### config.mk
export PLATFORM = ihp-sg13g2
export DESIGN_NAME = alu_pipe
export DESIGN_NICKNAME = d
export VERILOG_FILES = /design/src/rtl/alu_pipe_pkg.sv /design/src/rtl/alu_pipe_mul_iter.sv /design/src/rtl/alu_pipe.sv
export SDC_FILE = /design/constraint.sdc
export NUM_CORES = 1
export LEC_CHECK = 0
export ABC_AREA = 1
export ABC_CLOCK_PERIOD_IN_PS = 3400
export BUFFER_PORTS_ARGS = -buffer_cell sg13g2_buf_2
export CAP_MARGIN = 25
export CORE_AREA = 18 18 187 223
export DETAILED_ROUTE_END_ITERATION = 8
export DIE_AREA = 0 0 205 241
export HOLD_SLACK_MARGIN = 0.03
export REMOVE_ABC_BUFFERS = 1
export SYNTH_ARGS = -nofsm -noshare
export SYNTH_HDL_FRONTEND = slang
export SYNTH_SLANG_ARGS = --single-unit
### constraint.sdc
create_clock -name clk -period 3.4 [get_ports clk]
set_input_delay 0.17 -clock clk [delete_from_list [all_inputs] [get_ports clk]]
set_output_delay 0.17 -clock clk [all_outputs]
set_load 0.02 [all_outputs]
### src/rtl/alu_pipe_pkg.sv
// Shared opcode, FSM state and flag-index definitions for the pipelined ALU.
package alu_pipe_pkg;

  localparam int unsigned FUNC_W = 3;
  localparam int unsigned FLAG_W = 4;

  localparam logic [FUNC_W-1:0] OP_ADD = 3'b000;
  localparam logic [FUNC_W-1:0] OP_SUB = 3'b001;
  localparam logic [FUNC_W-1:0] OP_AND = 3'b010;
  localparam logic [FUNC_W-1:0] OP_ORR = 3'b011;
  localparam logic [FUNC_W-1:0] OP_EOR = 3'b100;
  localparam logic [FUNC_W-1:0] OP_LSL = 3'b101;
  localparam logic [FUNC_W-1:0] OP_LSR = 3'b110;
  localparam logic [FUNC_W-1:0] OP_MUL = 3'b111;

  // Bit positions inside the {N,Z,C,V} flags vector.
  localparam int unsigned FLAG_N = 3;
  localparam int unsigned FLAG_Z = 2;
  localparam int unsigned FLAG_C = 1;
  localparam int unsigned FLAG_V = 0;

  typedef enum logic [1:0] {
    ST_IDLE = 2'b00,
    ST_BUSY = 2'b01,
    ST_DONE = 2'b10
  } state_t;

endpackage

### src/rtl/alu_pipe_mul_iter.sv
// Iterative shift-add multiplier: one partial product per cycle, WIDTH cycles per product.
// Only built when ALU_MUL_EN is defined.
`ifdef ALU_MUL_EN
module alu_pipe_mul_iter #(
  parameter int unsigned WIDTH = 32
) (
  input  logic             clk,
  input  logic             rst,
  input  logic             i_start,
  input  logic [WIDTH-1:0] i_a,
  input  logic [WIDTH-1:0] i_b,
  output logic             o_done_c,
  output logic [WIDTH-1:0] o_product_c
);

  localparam int unsigned SHW = $clog2(WIDTH);

  logic             r_busy;
  logic [SHW-1:0]   r_cnt;
  logic [WIDTH-1:0] r_mcand;
  logic [WIDTH-1:0] r_mplier;
  logic [WIDTH-1:0] r_acc;
  logic [WIDTH-1:0] w_partial;

  assign w_partial   = r_mplier[0] ? r_mcand : '0;
  // Final partial product is folded in combinationally so the result is ready on the last busy cycle.
  assign o_product_c = r_acc + w_partial;
  assign o_done_c    = r_busy & (r_cnt == SHW'(WIDTH - 1));

  always_ff @(posedge clk or posedge rst) begin
    if (rst) begin
      r_busy   <= 1'b0;
      r_cnt    <= '0;
      r_mcand  <= '0;
      r_mplier <= '0;
      r_acc    <= '0;
    end else if (i_start) begin
      r_busy   <= 1'b1;
      r_cnt    <= '0;
      r_mcand  <= i_a;
      r_mplier <= i_b;
      r_acc    <= '0;
    end else if (r_busy) begin
      r_acc    <= o_product_c;
      r_mcand  <= r_mcand << 1;
      r_mplier <= r_mplier >> 1;
      r_cnt    <= r_cnt + SHW'(1);
      if (o_done_c) begin
        r_busy <= 1'b0;
      end
    end
  end

endmodule
`endif

### src/rtl/alu_pipe.sv
// Registered ALU with valid/ready handshakes and NZCV flags.
// Define ALU_MUL_EN to build the iterative multiplier for func 111; otherwise MUL reports out_err.
import alu_pipe_pkg::*;

module alu_pipe #(
  parameter int unsigned WIDTH = 32
) (
  input  logic              clk,
  input  logic              rst,
  input  logic              in_valid,
  output logic              in_ready,
  input  logic [WIDTH-1:0]  a,
  input  logic [WIDTH-1:0]  b,
  input  logic [FUNC_W-1:0] func,
  output logic              out_valid,
  input  logic              out_ready,
  output logic [WIDTH-1:0]  out,
  output logic [FLAG_W-1:0] flags,
  output logic              out_err
);

  state_t r_state;
  state_t w_state_nxt;

  logic [WIDTH-1:0]  r_out;
  logic [FLAG_W-1:0] r_flags;
  logic              r_err;

  logic              w_accept;
  logic              w_xfer;
  logic              w_is_mul;
  logic              w_mul_start;
  logic              w_mul_done;
  logic [WIDTH-1:0]  w_mul_res;
  logic              w_load_op;
  logic              w_load_mul;

  logic [WIDTH:0]    w_add;
  logic [WIDTH:0]    w_sub;
  logic [WIDTH:0]    w_lsl;
  logic [WIDTH:0]    w_lsr;
  logic [7:0]        w_shamt;
  logic [WIDTH-1:0]  w_res;
  logic              w_c;
  logic              w_v;
  logic              w_err;
  logic [FLAG_W-1:0] w_flags;
  logic [FLAG_W-1:0] w_mul_flags;

  assign in_ready  = (r_state == ST_IDLE) | ((r_state == ST_DONE) & out_ready);
  assign out_valid = (r_state == ST_DONE);
  assign out       = r_out;
  assign flags     = r_flags;
  assign out_err   = r_err;

  assign w_accept  = in_valid & in_ready;
  assign w_xfer    = out_valid & out_ready;

  // Extended arithmetic: the extra top bit carries C (ADD/LSL) or borrow (SUB); LSR keeps C in bit 0.
  assign w_shamt = b[7:0];
  assign w_add   = {1'b0, a} + {1'b0, b};
  assign w_sub   = {1'b0, a} - {1'b0, b};
  assign w_lsl   = {1'b0, a} << w_shamt;
  assign w_lsr   = {a, 1'b0} >> w_shamt;

  always_comb begin
    w_res = '0;
    w_c   = 1'b0;
    w_v   = 1'b0;
    w_err = 1'b0;
    case (func)
      OP_ADD: begin
        w_res = w_add[WIDTH-1:0];
        w_c   = w_add[WIDTH];
        w_v   = (a[WIDTH-1] == b[WIDTH-1]) & (w_add[WIDTH-1] != a[WIDTH-1]);
      end
      OP_SUB: begin
        w_res = w_sub[WIDTH-1:0];
        w_c   = ~w_sub[WIDTH];
        w_v   = (a[WIDTH-1] != b[WIDTH-1]) & (w_sub[WIDTH-1] != a[WIDTH-1]);
      end
      OP_AND: w_res = a & b;
      OP_ORR: w_res = a | b;
      OP_EOR: w_res = a ^ b;
      OP_LSL: begin
        w_res = w_lsl[WIDTH-1:0];
        w_c   = w_lsl[WIDTH];
      end
      OP_LSR: begin
        w_res = w_lsr[WIDTH:1];
        w_c   = w_lsr[0];
      end
      OP_MUL: begin
`ifdef ALU_MUL_EN
        w_res = '0;
`else
        w_err = 1'b1;
`endif
      end
      default: w_res = '0;
    endcase
  end

  always_comb begin
    w_flags         = '0;
    w_flags[FLAG_N] = w_res[WIDTH-1];
    w_flags[FLAG_Z] = (w_res == '0);
    w_flags[FLAG_C] = w_c;
    w_flags[FLAG_V] = w_v;
  end

  always_comb begin
    w_mul_flags         = '0;
    w_mul_flags[FLAG_N] = w_mul_res[WIDTH-1];
    w_mul_flags[FLAG_Z] = (w_mul_res == '0);
  end

`ifdef ALU_MUL_EN
  assign w_is_mul = (func == OP_MUL);

  alu_pipe_mul_iter #(
    .WIDTH (WIDTH)
  ) u_mul_iter (
    .clk         (clk),
    .rst         (rst),
    .i_start     (w_mul_start),
    .i_a         (a),
    .i_b         (b),
    .o_done_c    (w_mul_done),
    .o_product_c (w_mul_res)
  );
`else
  assign w_is_mul   = 1'b0;
  assign w_mul_done = 1'b0;
  assign w_mul_res  = '0;
`endif

  // Next-state and load-enable decode.
  always_comb begin
    w_state_nxt = r_state;
    w_load_op   = 1'b0;
    w_load_mul  = 1'b0;
    w_mul_start = 1'b0;
    case (r_state)
      ST_IDLE: begin
        if (w_accept) begin
          if (w_is_mul) begin
            w_state_nxt = ST_BUSY;
            w_mul_start = 1'b1;
          end else begin
            w_state_nxt = ST_DONE;
            w_load_op   = 1'b1;
          end
        end
      end
      ST_BUSY: begin
        if (w_mul_done) begin
          w_state_nxt = ST_DONE;
          w_load_mul  = 1'b1;
        end
      end
      ST_DONE: begin
        if (w_xfer) begin
          if (w_accept && w_is_mul) begin
            w_state_nxt = ST_BUSY;
            w_mul_start = 1'b1;
          end else if (w_accept) begin
            w_state_nxt = ST_DONE;
            w_load_op   = 1'b1;
          end else begin
            w_state_nxt = ST_IDLE;
          end
        end
      end
      default: w_state_nxt = ST_IDLE;
    endcase
  end

  always_ff @(posedge clk or posedge rst) begin
    if (rst) begin
      r_state <= ST_IDLE;
    end else begin
      r_state <= w_state_nxt;
    end
  end

  // Result register only loads on completion, so it holds while the consumer stalls.
  always_ff @(posedge clk or posedge rst) begin
    if (rst) begin
      r_out   <= '0;
      r_flags <= '0;
      r_err   <= 1'b0;
    end else if (w_load_op) begin
      r_out   <= w_res;
      r_flags <= w_flags;
      r_err   <= w_err;
    end else if (w_load_mul) begin
      r_out   <= w_mul_res;
      r_flags <= w_mul_flags;
      r_err   <= 1'b0;
    end
  end

endmodule

# == After elaboration in Yosys (flattened, before gate mapping) ==
# Index checks and enable logic that the tools add are counted.
# word_totals
ff_bits,39
latchBits,0
memories,0
output_inout_bits,39
ramBits,0
wordCells,51
romBits,0
# op_classes
order_cmp,0
muxes,14
eq_ne,15
bitwise,10
mul,0
reduce_logical,4
addsub,2
div_mod_pow,0
shift,2
# ops
cell,count
$pmux W32 S7,1
$add A32 B32 Y33,1
$shl A32 B8 Y33,1
$shr A33 B8 Y33,1
$sub A32 B32 Y33,1
$and A32 B32 Y32,1
$logic_not A32 Y1,1
$mux W32,1
$or A32 B32 Y32,1
$xor A32 B32 Y32,1
$eq A3 B3 Y1 const B,4
$eq A3 B2 Y1 const B,2
$mux W2,3
$pmux W2 S3,1
$and A1 B1 Y1,4
$mux W1,4
$mux W4,1
$pmux W1 S2,2
$pmux W1 S4,1
$eq A3 B1 Y1 const B,1
$logic_not A3 Y1,1
$ne A1 B1 Y1,3
$reduce_and A3 Y1,1
$eq A2 B1 Y1 const B,1
other kinds (7),8

# == Logic depth before layout (Yosys ltp) ==
# Gate-level depths: netlist (run 1).
# logic_depth
word_depth,8
ltp_mapped,44

# == Worst setup path before layout (run 1) ==
# No wires, ideal clock.
# synth_path
path_kind,input port to flip-flop
from,input port b[7]
to,"register r_flags[2], in the netlist flags[2]"
required_time_ps,3283
path_slack_ps,815
setup_ps,117
cell_stages,37
arrival_time_ps,2467
cell_sequence,buf_4 -> inv_2 -> buf_8 -> buf_4 -> nand3_1 -> nand2_1 -> o21ai_1 -> a21oi_1 -> nand2_1 -> nand2_1 -> nor2_1 -> nor2_1 -> nor2_1 -> nand3_1 -> nor3_1 -> nand3_1 -> nor2_1 -> nand2_1 -> nor2_1 -> nand4_1 -> nor2_1 -> nand2_1 -> nor2_2 -> nand2_1 -> nor2_1 -> nand2_1 -> nor2_2 -> nand2_2 -> nor2_2 -> nand2_1 -> nor2_2 -> nand2_2 -> nor2_2 -> nand2_2 -> nor2b_2 -> nand3_1 -> nand2_1
# synth_between
elab_chain_len,4
word_cells_on_any_way,10
cone_classes,2 x add/sub; 2 x shift; 2 x mux; 3 x bitwise; 1 x reduce/logical
# synth_lines
item,line,text
start: declaration,alu_pipe.sv:13,"input logic [WIDTH-1:0] b,"
$sub A32 B32 Y33 (tied with other cells),alu_pipe.sv:62,"assign w_sub = {1'b0, a} - {1'b0, b};"
$pmux W32 S7 (*),alu_pipe.sv:71,case (func)
$logic_not A32 Y1 (*),alu_pipe.sv:107,w_flags[FLAG_Z] = (w_res == '0);
$mux W4 (*),alu_pipe.sv:193,end else if (w_load_op) begin
end signal: assignment,alu_pipe.sv:195,r_flags <= w_flags;
end signal: assignment,alu_pipe.sv:199,r_flags <= w_mul_flags;
end: declaration,alu_pipe.sv:26,logic [FLAG_W-1:0] r_flags;
# Mark *: on every way between the ends. The rest lies on a longest branch, timed or not. The select of a mux whose other input is x is not followed.
# A chain may end at the register's enable or synchronous reset.

# == Final worst setup path (run 1) ==
# Same ends and word-level chain as after synthesis.

==> run_results.csv, run 1 <==
group,metric,value,unit
clock_network,numCtsBuffers,9,
timing,worst_pin_slew,0.341,ns
floorplan,die_area,0.0494,mm^2
finish,diodes,0,
finish,area_growth,11.0,%
timing,fin_crit_sh,91.9,%
clock_network,clk_pin_slew,0.03,ns
timing,maxSlewHeadroom,86.4,%
logic_synthesis,synth_comb_area_leader,"simple AND/OR/NAND/NOR gates",
grt,grt_max_degree,9,
grt,grt_first_pass_wirelength,70600,um
clock_network,numClockSinks,37,
route,vias_per_cell,6.57,
route,wl_metal3,21300,um
logic_synthesis,synth.cell_area,0.0151,mm^2
timing,period_needed,3.13,ns
route,dr_total_vias,11600,
logic_synthesis,avgSynthCellArea,9.56,um^2
finish,final_common_cell,"nand2_1",
timing,timing.final.ws_setup,0.274,ns
clock_network,clock_latency,0.18,ns
critical_path,path_delay_family,"simple AND/OR/NAND/NOR gates",
grt,grt_usage,12.2,%
timing,setup_violations,0,
critical_path,worst-path-buf-inv,4,
finish,nets,1841,
clock_network,h-tree-depth,3,
outcome,status,"finished, final reports clean",
place,pre_cts_ws,0.0898,ns
route,drc_errors,0,
logic_synthesis,ys_ff_latch,37,
timing,hold_violations,0,
logic_synthesis,postSynthCellCount,1582,
clock_network,ctsRootBufferMaster,"buf_8",
floorplan,die_h,241,um
power_and_ir_drop,power_density,113,mW/mm^2
critical_path,cpMostUsedCell,"nand2_1",
grt,grt_overflow_total,0,
logic_synthesis,ys_types,33,
route,metal2Wirelength,20700,um
logic_synthesis,synth_top_cell_by_area,"nand2_1",
route,drtIter0Drc,1158,
grt,antenna_found_initial,0,
floorplan,io_pins,110,
critical_path,worstSetupStartpointType,"input pin",
critical_path,cpPeakStageDelay,0.14,ns
power_and_ir_drop,max-vdd-ir-drop,0.00443,V
logic_synthesis,synth_compound_area_share,22.7,%
route,drt-pass1-iter-count,5,
hold_path,worst_hold_path_type,"in2reg",
critical_path,required,3.46,ns
timing,finClkSkew,0.00380,ns
timing,fmax,320,MHz
finish,final_area,0.0168,mm^2
place,gp_congestion,0.613,
logic_synthesis,ys_warn_count,1,
route,wl,46200,um
place,dp_hpwl,39500,um
finish,layout_common_cells,"nand2_1, nand3_1, nor2_1",
critical_path,path_class,"in2reg",
critical_path,crit_fanout,7,
logic_synthesis,synth.top_cell.area_share,15.2,%
finish,drive_above_1_share,13.3,%
route,wl_metal4,3820,um
logic_synthesis,yosysSeqAreaShare,12.0,%
grt,first_global_vias,10900,
critical_path,crit_path_top_delay_cell,"o21ai_1",
route,ant_nets,0,
timing,finalMaxSlewViolations,0,
critical_path,critPathArrivalTime,3.19,ns
critical_path,cp-end-kind,"flop",
floorplan,nWellTaps,0,
clock_network,cts_tree,"built",
job,max_cap_violations,0,
place,numPortBuffers,109,
logic_synthesis,yosys.area_share.simple,50.9,%
route,post_drt_wl_per_cell,26.1,um
floorplan,die_w,205,um
timing,drv_fanout,0,
floorplan,core,0.0338,mm^2
logic_synthesis,muxShareOfSynthArea,1.92,%
logic_synthesis,synthTopCellsByArea,"nand2_1, nand3_1, dfrbpq_1",
clock_network,cts_buffer_depth,2,
logic_synthesis,synthXorXnorAreaFrac,1.25,%
power_and_ir_drop,leakage,1090,nW
floorplan,start_util,44.8,%
place,placedInstanceArea,0.0165,mm^2
floorplan,rows,53,
==> worst register-to-register path, delay by kind of cell, from the launching register on <==
| kind | cells | stage delay, ns |
|---|---|---|
| flip-flops | 1 | 0.17 |
| AND/OR/NAND/NOR | 30 | 2.33 |
==> metrics by stage <==
stage / util, % / instances / power, mW / TNS, ns / hold WS, ns
after floorplan: - / 1490 / 1.23 / 0 / 0.334
after global placement: 48.9 / 1755 / 1.54 / 0 / 0.287
after detailed placement: 48.9 / 1755 / 1.55 / 0 / 0.292
after CTS: 49.6 / 1767 / 1.89 / 0 / 0.200
after global routing: 49.7 / 1771 / 2.02 / -0.0217 / 0.191
final: 49.7 / 1771 / 1.90 / 0 / 0.215
==> cells by family after synthesis <==
logic type / after synthesis
compound gates: 344
mux: 16
simple gates: 923
xor+xnor: 13
buf+inv: 249
flops: 37
==> final cells by class <==
cell class / instances / area [um^2]
Inverter: 157 / 875
Sequential cell: 37 / 1810
Clock buffer: 9 / 212
Fill cell: 2297 / 17000
Timing Repair Buffer: 269 / 2240
Clock inverter: 3 / 16.3
Multi-Input combinational cell: 1296 / 11600
==> where the power goes <==
group          total (mW)  switching, mW  internal (mW)
Combinational       0.855          0.550          0.305
Clock               0.339          0.141          0.197
Sequential          0.709         0.0240          0.685
==> Yosys cell counts <==
master	instances
nand2_1	317
nand3_1	204
nor2_1	180
inv_1	154
a21oi_1	153
o21ai_1	109
nand2_2	75
buf_1	61
nand2b_1	40
dfrbpq_1	37
a221oi_1	35
and2_1	34
a22oi_1	29
buf_2	21
nor3_1	20
nor2b_1	17
a21o_1	16
mux2_1	16
xnor2_1	12
nand4_1	11
nor2_2	11
nand3b_1	7
buf_4	5
buf_8	5
and3_1	3
a21oi_2	2
inv_2	2
and4_1	1
inv_8	1
nand2b_2	1
nor2b_2	1
nor4_1	1
xor2_1	1
==> routing by layer <==
metal,GRT usage (%),vias up,part of all wire [%]
Metal2,29.2,5286,45
Metal4,0.386,29,8.3
Metal3,20.0,657,46
Metal5,0.205,-,0.75
Metal1,-,5671,-
==> worst paths after layout <==
kind,startpoint,to,slack (ns),cells after the start
min reg2reg,out[1],out[1],0.30,2
min in group asynchronous,rst,out[7],0.26,2
max,b[7],flags[2],0.27,37
max reg2reg,r_state[1],flags[2],0.78,30
min,out_ready,r_state[1],0.21,3
max in group asynchronous,rst,out[19],2.33,5
==> state kept, by name (all words and copies together) (netlist names) <==
register and count:
out_err 1, flags 3, r_state 1, out 32
==> repair_timing <==
| item | CTS | global route |
|---|---|---|
| resized for setup | 0 | 8 |
| setup buffers | 0 | 4 |
| endpoints found under the hold margin | 0 | 0 |
| setup endpoints to repair | 0 | 1 |
| hold buffers | 0 | 0 |
(Power assumes the default switching activity.)
==> run 2, diff against run 1 <==
--- a/config.mk
+++ b/config.mk
@@ -5,13 +5,13 @@
 export SDC_FILE = /design/constraint.sdc
 export NUM_CORES = 1
 export LEC_CHECK = 0
-export ABC_AREA = 1
+export ABC_AREA = 0
 export ABC_CLOCK_PERIOD_IN_PS = 3400
 export BUFFER_PORTS_ARGS = -buffer_cell sg13g2_buf_2
 export CAP_MARGIN = 25
-export CORE_AREA = 18 18 187 223
+export CORE_AREA = 18 18 207 247
 export DETAILED_ROUTE_END_ITERATION = 8
-export DIE_AREA = 0 0 205 241
+export DIE_AREA = 0 0 225 265
 export HOLD_SLACK_MARGIN = 0.03
 export REMOVE_ABC_BUFFERS = 1
 export SYNTH_ARGS = -nofsm -noshare
==> run_results.csv, run 2 <==
group,metric,value,unit
outcome,status,"finished, final reports clean",
clock_network,cts-resized-gates,0,
timing,fmax,332,MHz
timing,setup_violations,0,
clock_network,numCtsBuffers,9,
place,dp_hpwl,48900,um
clock_network,clock_latency,0.21,ns
logic_synthesis,ys_types,35,
job,max_cap_violations,0,
timing,maxSlewHeadroom,82.6,%
floorplan,nWellTaps,0,
power_and_ir_drop,combinationalPowerShare,48.8,%
route,ant_nets,0,
logic_synthesis,synth.cell_area,0.0190,mm^2
grt,grt_usage,12.4,%
logic_synthesis,yosysSeqAreaShare,9.56,%
critical_path,cp-end-kind,"flop",
finish,area_growth,8.33,%
timing,fin_crit_sh,88.6,%
timing,fin_tns_setup,0,ns
finish,nets,1896,
floorplan,start_util,44.3,%
logic_synthesis,yosys.area_share.simple,29.3,%
power_and_ir_drop,leakage,1460,nW
critical_path,ff2ff_path_depth,16,
timing,finalMaxSlewViolations,0,
route,wl,57100,um
finish,layout_common_cells,"buf_1, o21ai_1, nand2_1",
logic_synthesis,muxShareOfSynthArea,16.6,%
clock_network,ctsHoldBuffers,0,
route,drt-pass1-iter-count,5,
power_and_ir_drop,switching_share,36.0,%
timing,period_needed,3.01,ns
grt,grt_first_pass_wirelength,85800,um
floorplan,core,0.0428,mm^2
finish,final_area,0.0205,mm^2
logic_synthesis,ys_ff_latch,37,
route,post_drt_wl_per_cell,31.3,um
finish,largest_reg_flops,32,
grt,antenna_found_initial,0,
clock_network,clk_pin_slew,0.02,ns
logic_synthesis,postSynthCellCount,1667,
timing,worst_pin_slew,0.436,ns
critical_path,required,3.48,ns
power_and_ir_drop,p_total,2.36,mW
finish,diodes,0,
floorplan,rows,60,
logic_synthesis,synthTopCellsByArea,"o21ai_1, dfrbpq_1, mux4_1",
grt,grt_max_degree,9,
logic_synthesis,synth_top_cell_by_area,"o21ai_1",
logic_synthesis,synth.top_cell.area_share,9.77,%
place,placedInstanceArea,0.0201,mm^2
power_and_ir_drop,power_density,115,mW/mm^2
floorplan,io_pins,110,
timing,rsz0062_at_grt,"false",
critical_path,path_class,"in2reg",
clock_network,numClockSinks,37,
clock_network,cts_tree,"built",
power_and_ir_drop,switchingPower,0.851,mW
power_and_ir_drop,max-vdd-ir-drop,0.00362,V
hold_path,min_delay_path_depth,2,
place,numPortBuffers,109,
power_and_ir_drop,internal_power,1.51,mW
power_and_ir_drop,p_clk_share,21.4,%
power_and_ir_drop,sequentialPowerShare,29.8,%
critical_path,crit_fanout,8,
logic_synthesis,synth_compound_area_share,28.4,%
timing,whs,0.130,ns
clock_network,post-cts-setup-buffers,0,
logic_synthesis,synth-main-ff-cell,"dfrbpq_1",
route,drtIter0Drc,1128,
route,drc_errors,0,
logic_synthesis,ys_warn_count,1,
clock_network,h-tree-depth,3,
timing,finClkSkew,0.00320,ns
route,dr_total_vias,13100,
logic_synthesis,synth_comb_area_leader,"simple AND/OR/NAND/NOR gates",
logic_synthesis,yosys-top-cells-count,"o21ai_1, nand2_1, buf_1",
critical_path,critPathArrivalTime,3.09,ns
clock_network,ctsRootBufferMaster,"buf_8",
hold_path,worst_hold_path_type,"in2reg",
finish,drive_above_1_share,8.38,%
logic_synthesis,avgSynthCellArea,11.4,um^2
floorplan,die_w,225,um
clock_network,cts_buffer_depth,2,
grt,first_global_vias,12400,
route,vias_per_cell,7.18,
place,gp_congestion,0.610,
floorplan,die_area,0.0596,mm^2
finish,final_common_cell,"buf_1",
critical_path,worstSetupStartpointType,"input pin",
timing,hold_violations,0,
logic_synthesis,synthXorXnorAreaFrac,4.14,%
grt,grt_overflow_total,0,
timing,drv_fanout,0,
logic_synthesis,synth_most_common_cell,"o21ai_1",
floorplan,die_h,265,um
[run 2: cell count changes after synthesis, moves of 51 or more]
cell / previous run / this run
nand3_1: 204 / 52
nand2_1: 317 / 184
buf_1: 61 / 170
inv_1: 154 / 59
o21ai_1: 109 / 204
nand2_2: 75 / 0
mux2_1: 16 / 81
nor2_1: 180 / 126
a221oi_1: 35 / 86
[run 2: layout make-up]
class	instances	area [um^2]
multi-input combinational	1338	14900
sequential	37	1810
clock buffer	9	386
clock inverter	3	16.3
inverter	60	328
fill	2771	22300
timing repair buffer	379	3120
[run 2: metal layers]
layer	routed length [um]	share of wire [%]	up-vias	track usage, %
Metal1	-	-	6321	-
Metal2	26300	46	6043	30.4
Metal3	25300	44	734	19.3
Metal4	5390	9.4	21	1.34
Metal5	153	0.27	-	0
[run 2: cells by family (layout without fill, tap and decap cells)]
| family | count (synthesis) | count (layout) |
|---|---|---|
| simple gates | 642 | 642 |
| xor+xnor | 54 | 54 |
| mux | 125 | 125 |
| buf+inv | 292 | 451 |
| flops | 37 | 37 |
| compound gates | 517 | 517 |
[run 2: critical path, cell delays in order]
cell and delay, ns:
buf_2 0.07, buf_8 0.09, buf_4 0.13, buf_1 0.20
mux4_1 0.27, and2_1 0.10, a21oi_1 0.16, nor2_1 0.07
o21ai_1 0.10, a221oi_1 0.14, nor2_1 0.12, and4_1 0.17
nand4_1 0.12, nor4_1 0.13, nand4_1 0.14, nor4_1 0.17
buf_2 0.13, nand4_1 0.11, buf_2 0.12, nor3_2 0.12
nand4_1 0.14, o21ai_1 0.10
[run 2: power by group through the flow]
| stage | clock, mW | combinational, mW | sequential, mW |
|---|---|---|---|
| after detailed placement | 0 | 1.13 | 0.711 |
| after global placement | 0 | 1.12 | 0.710 |
| after CTS | 0.515 | 1.14 | 0.708 |
| after global routing | 0.530 | 1.25 | 0.713 |
| after floorplan | 0 | 0.614 | 0.749 |
| final | 0.507 | 1.15 | 0.704 |
[run 2: final timing paths]
| check | from | to | slack [ns] |
|---|---|---|---|
| setup / recovery | b[0] | flags[2] | 0.39 |
| hold / removal | in_valid | r_state[1] | 0.13 |
| setup reg to reg | r_state[1] | flags[2] | 1.02 |
| hold reg to reg | out[14] | out[14] | 0.28 |
| max in group asynchronous | rst | out[7] | 2.56 |
| min in group asynchronous | rst | out[30] | 0.33 |
[run 2: per-stage QoR]
step,setup slack (ns),util (%),instances
floorplan,0.512,-,1435
global placement,0.254,47.0,1813
detailed placement,0.232,47.0,1814
CTS,0.456,48.0,1826
global route,0.164,48.0,1826
finish,0.389,48.0,1826
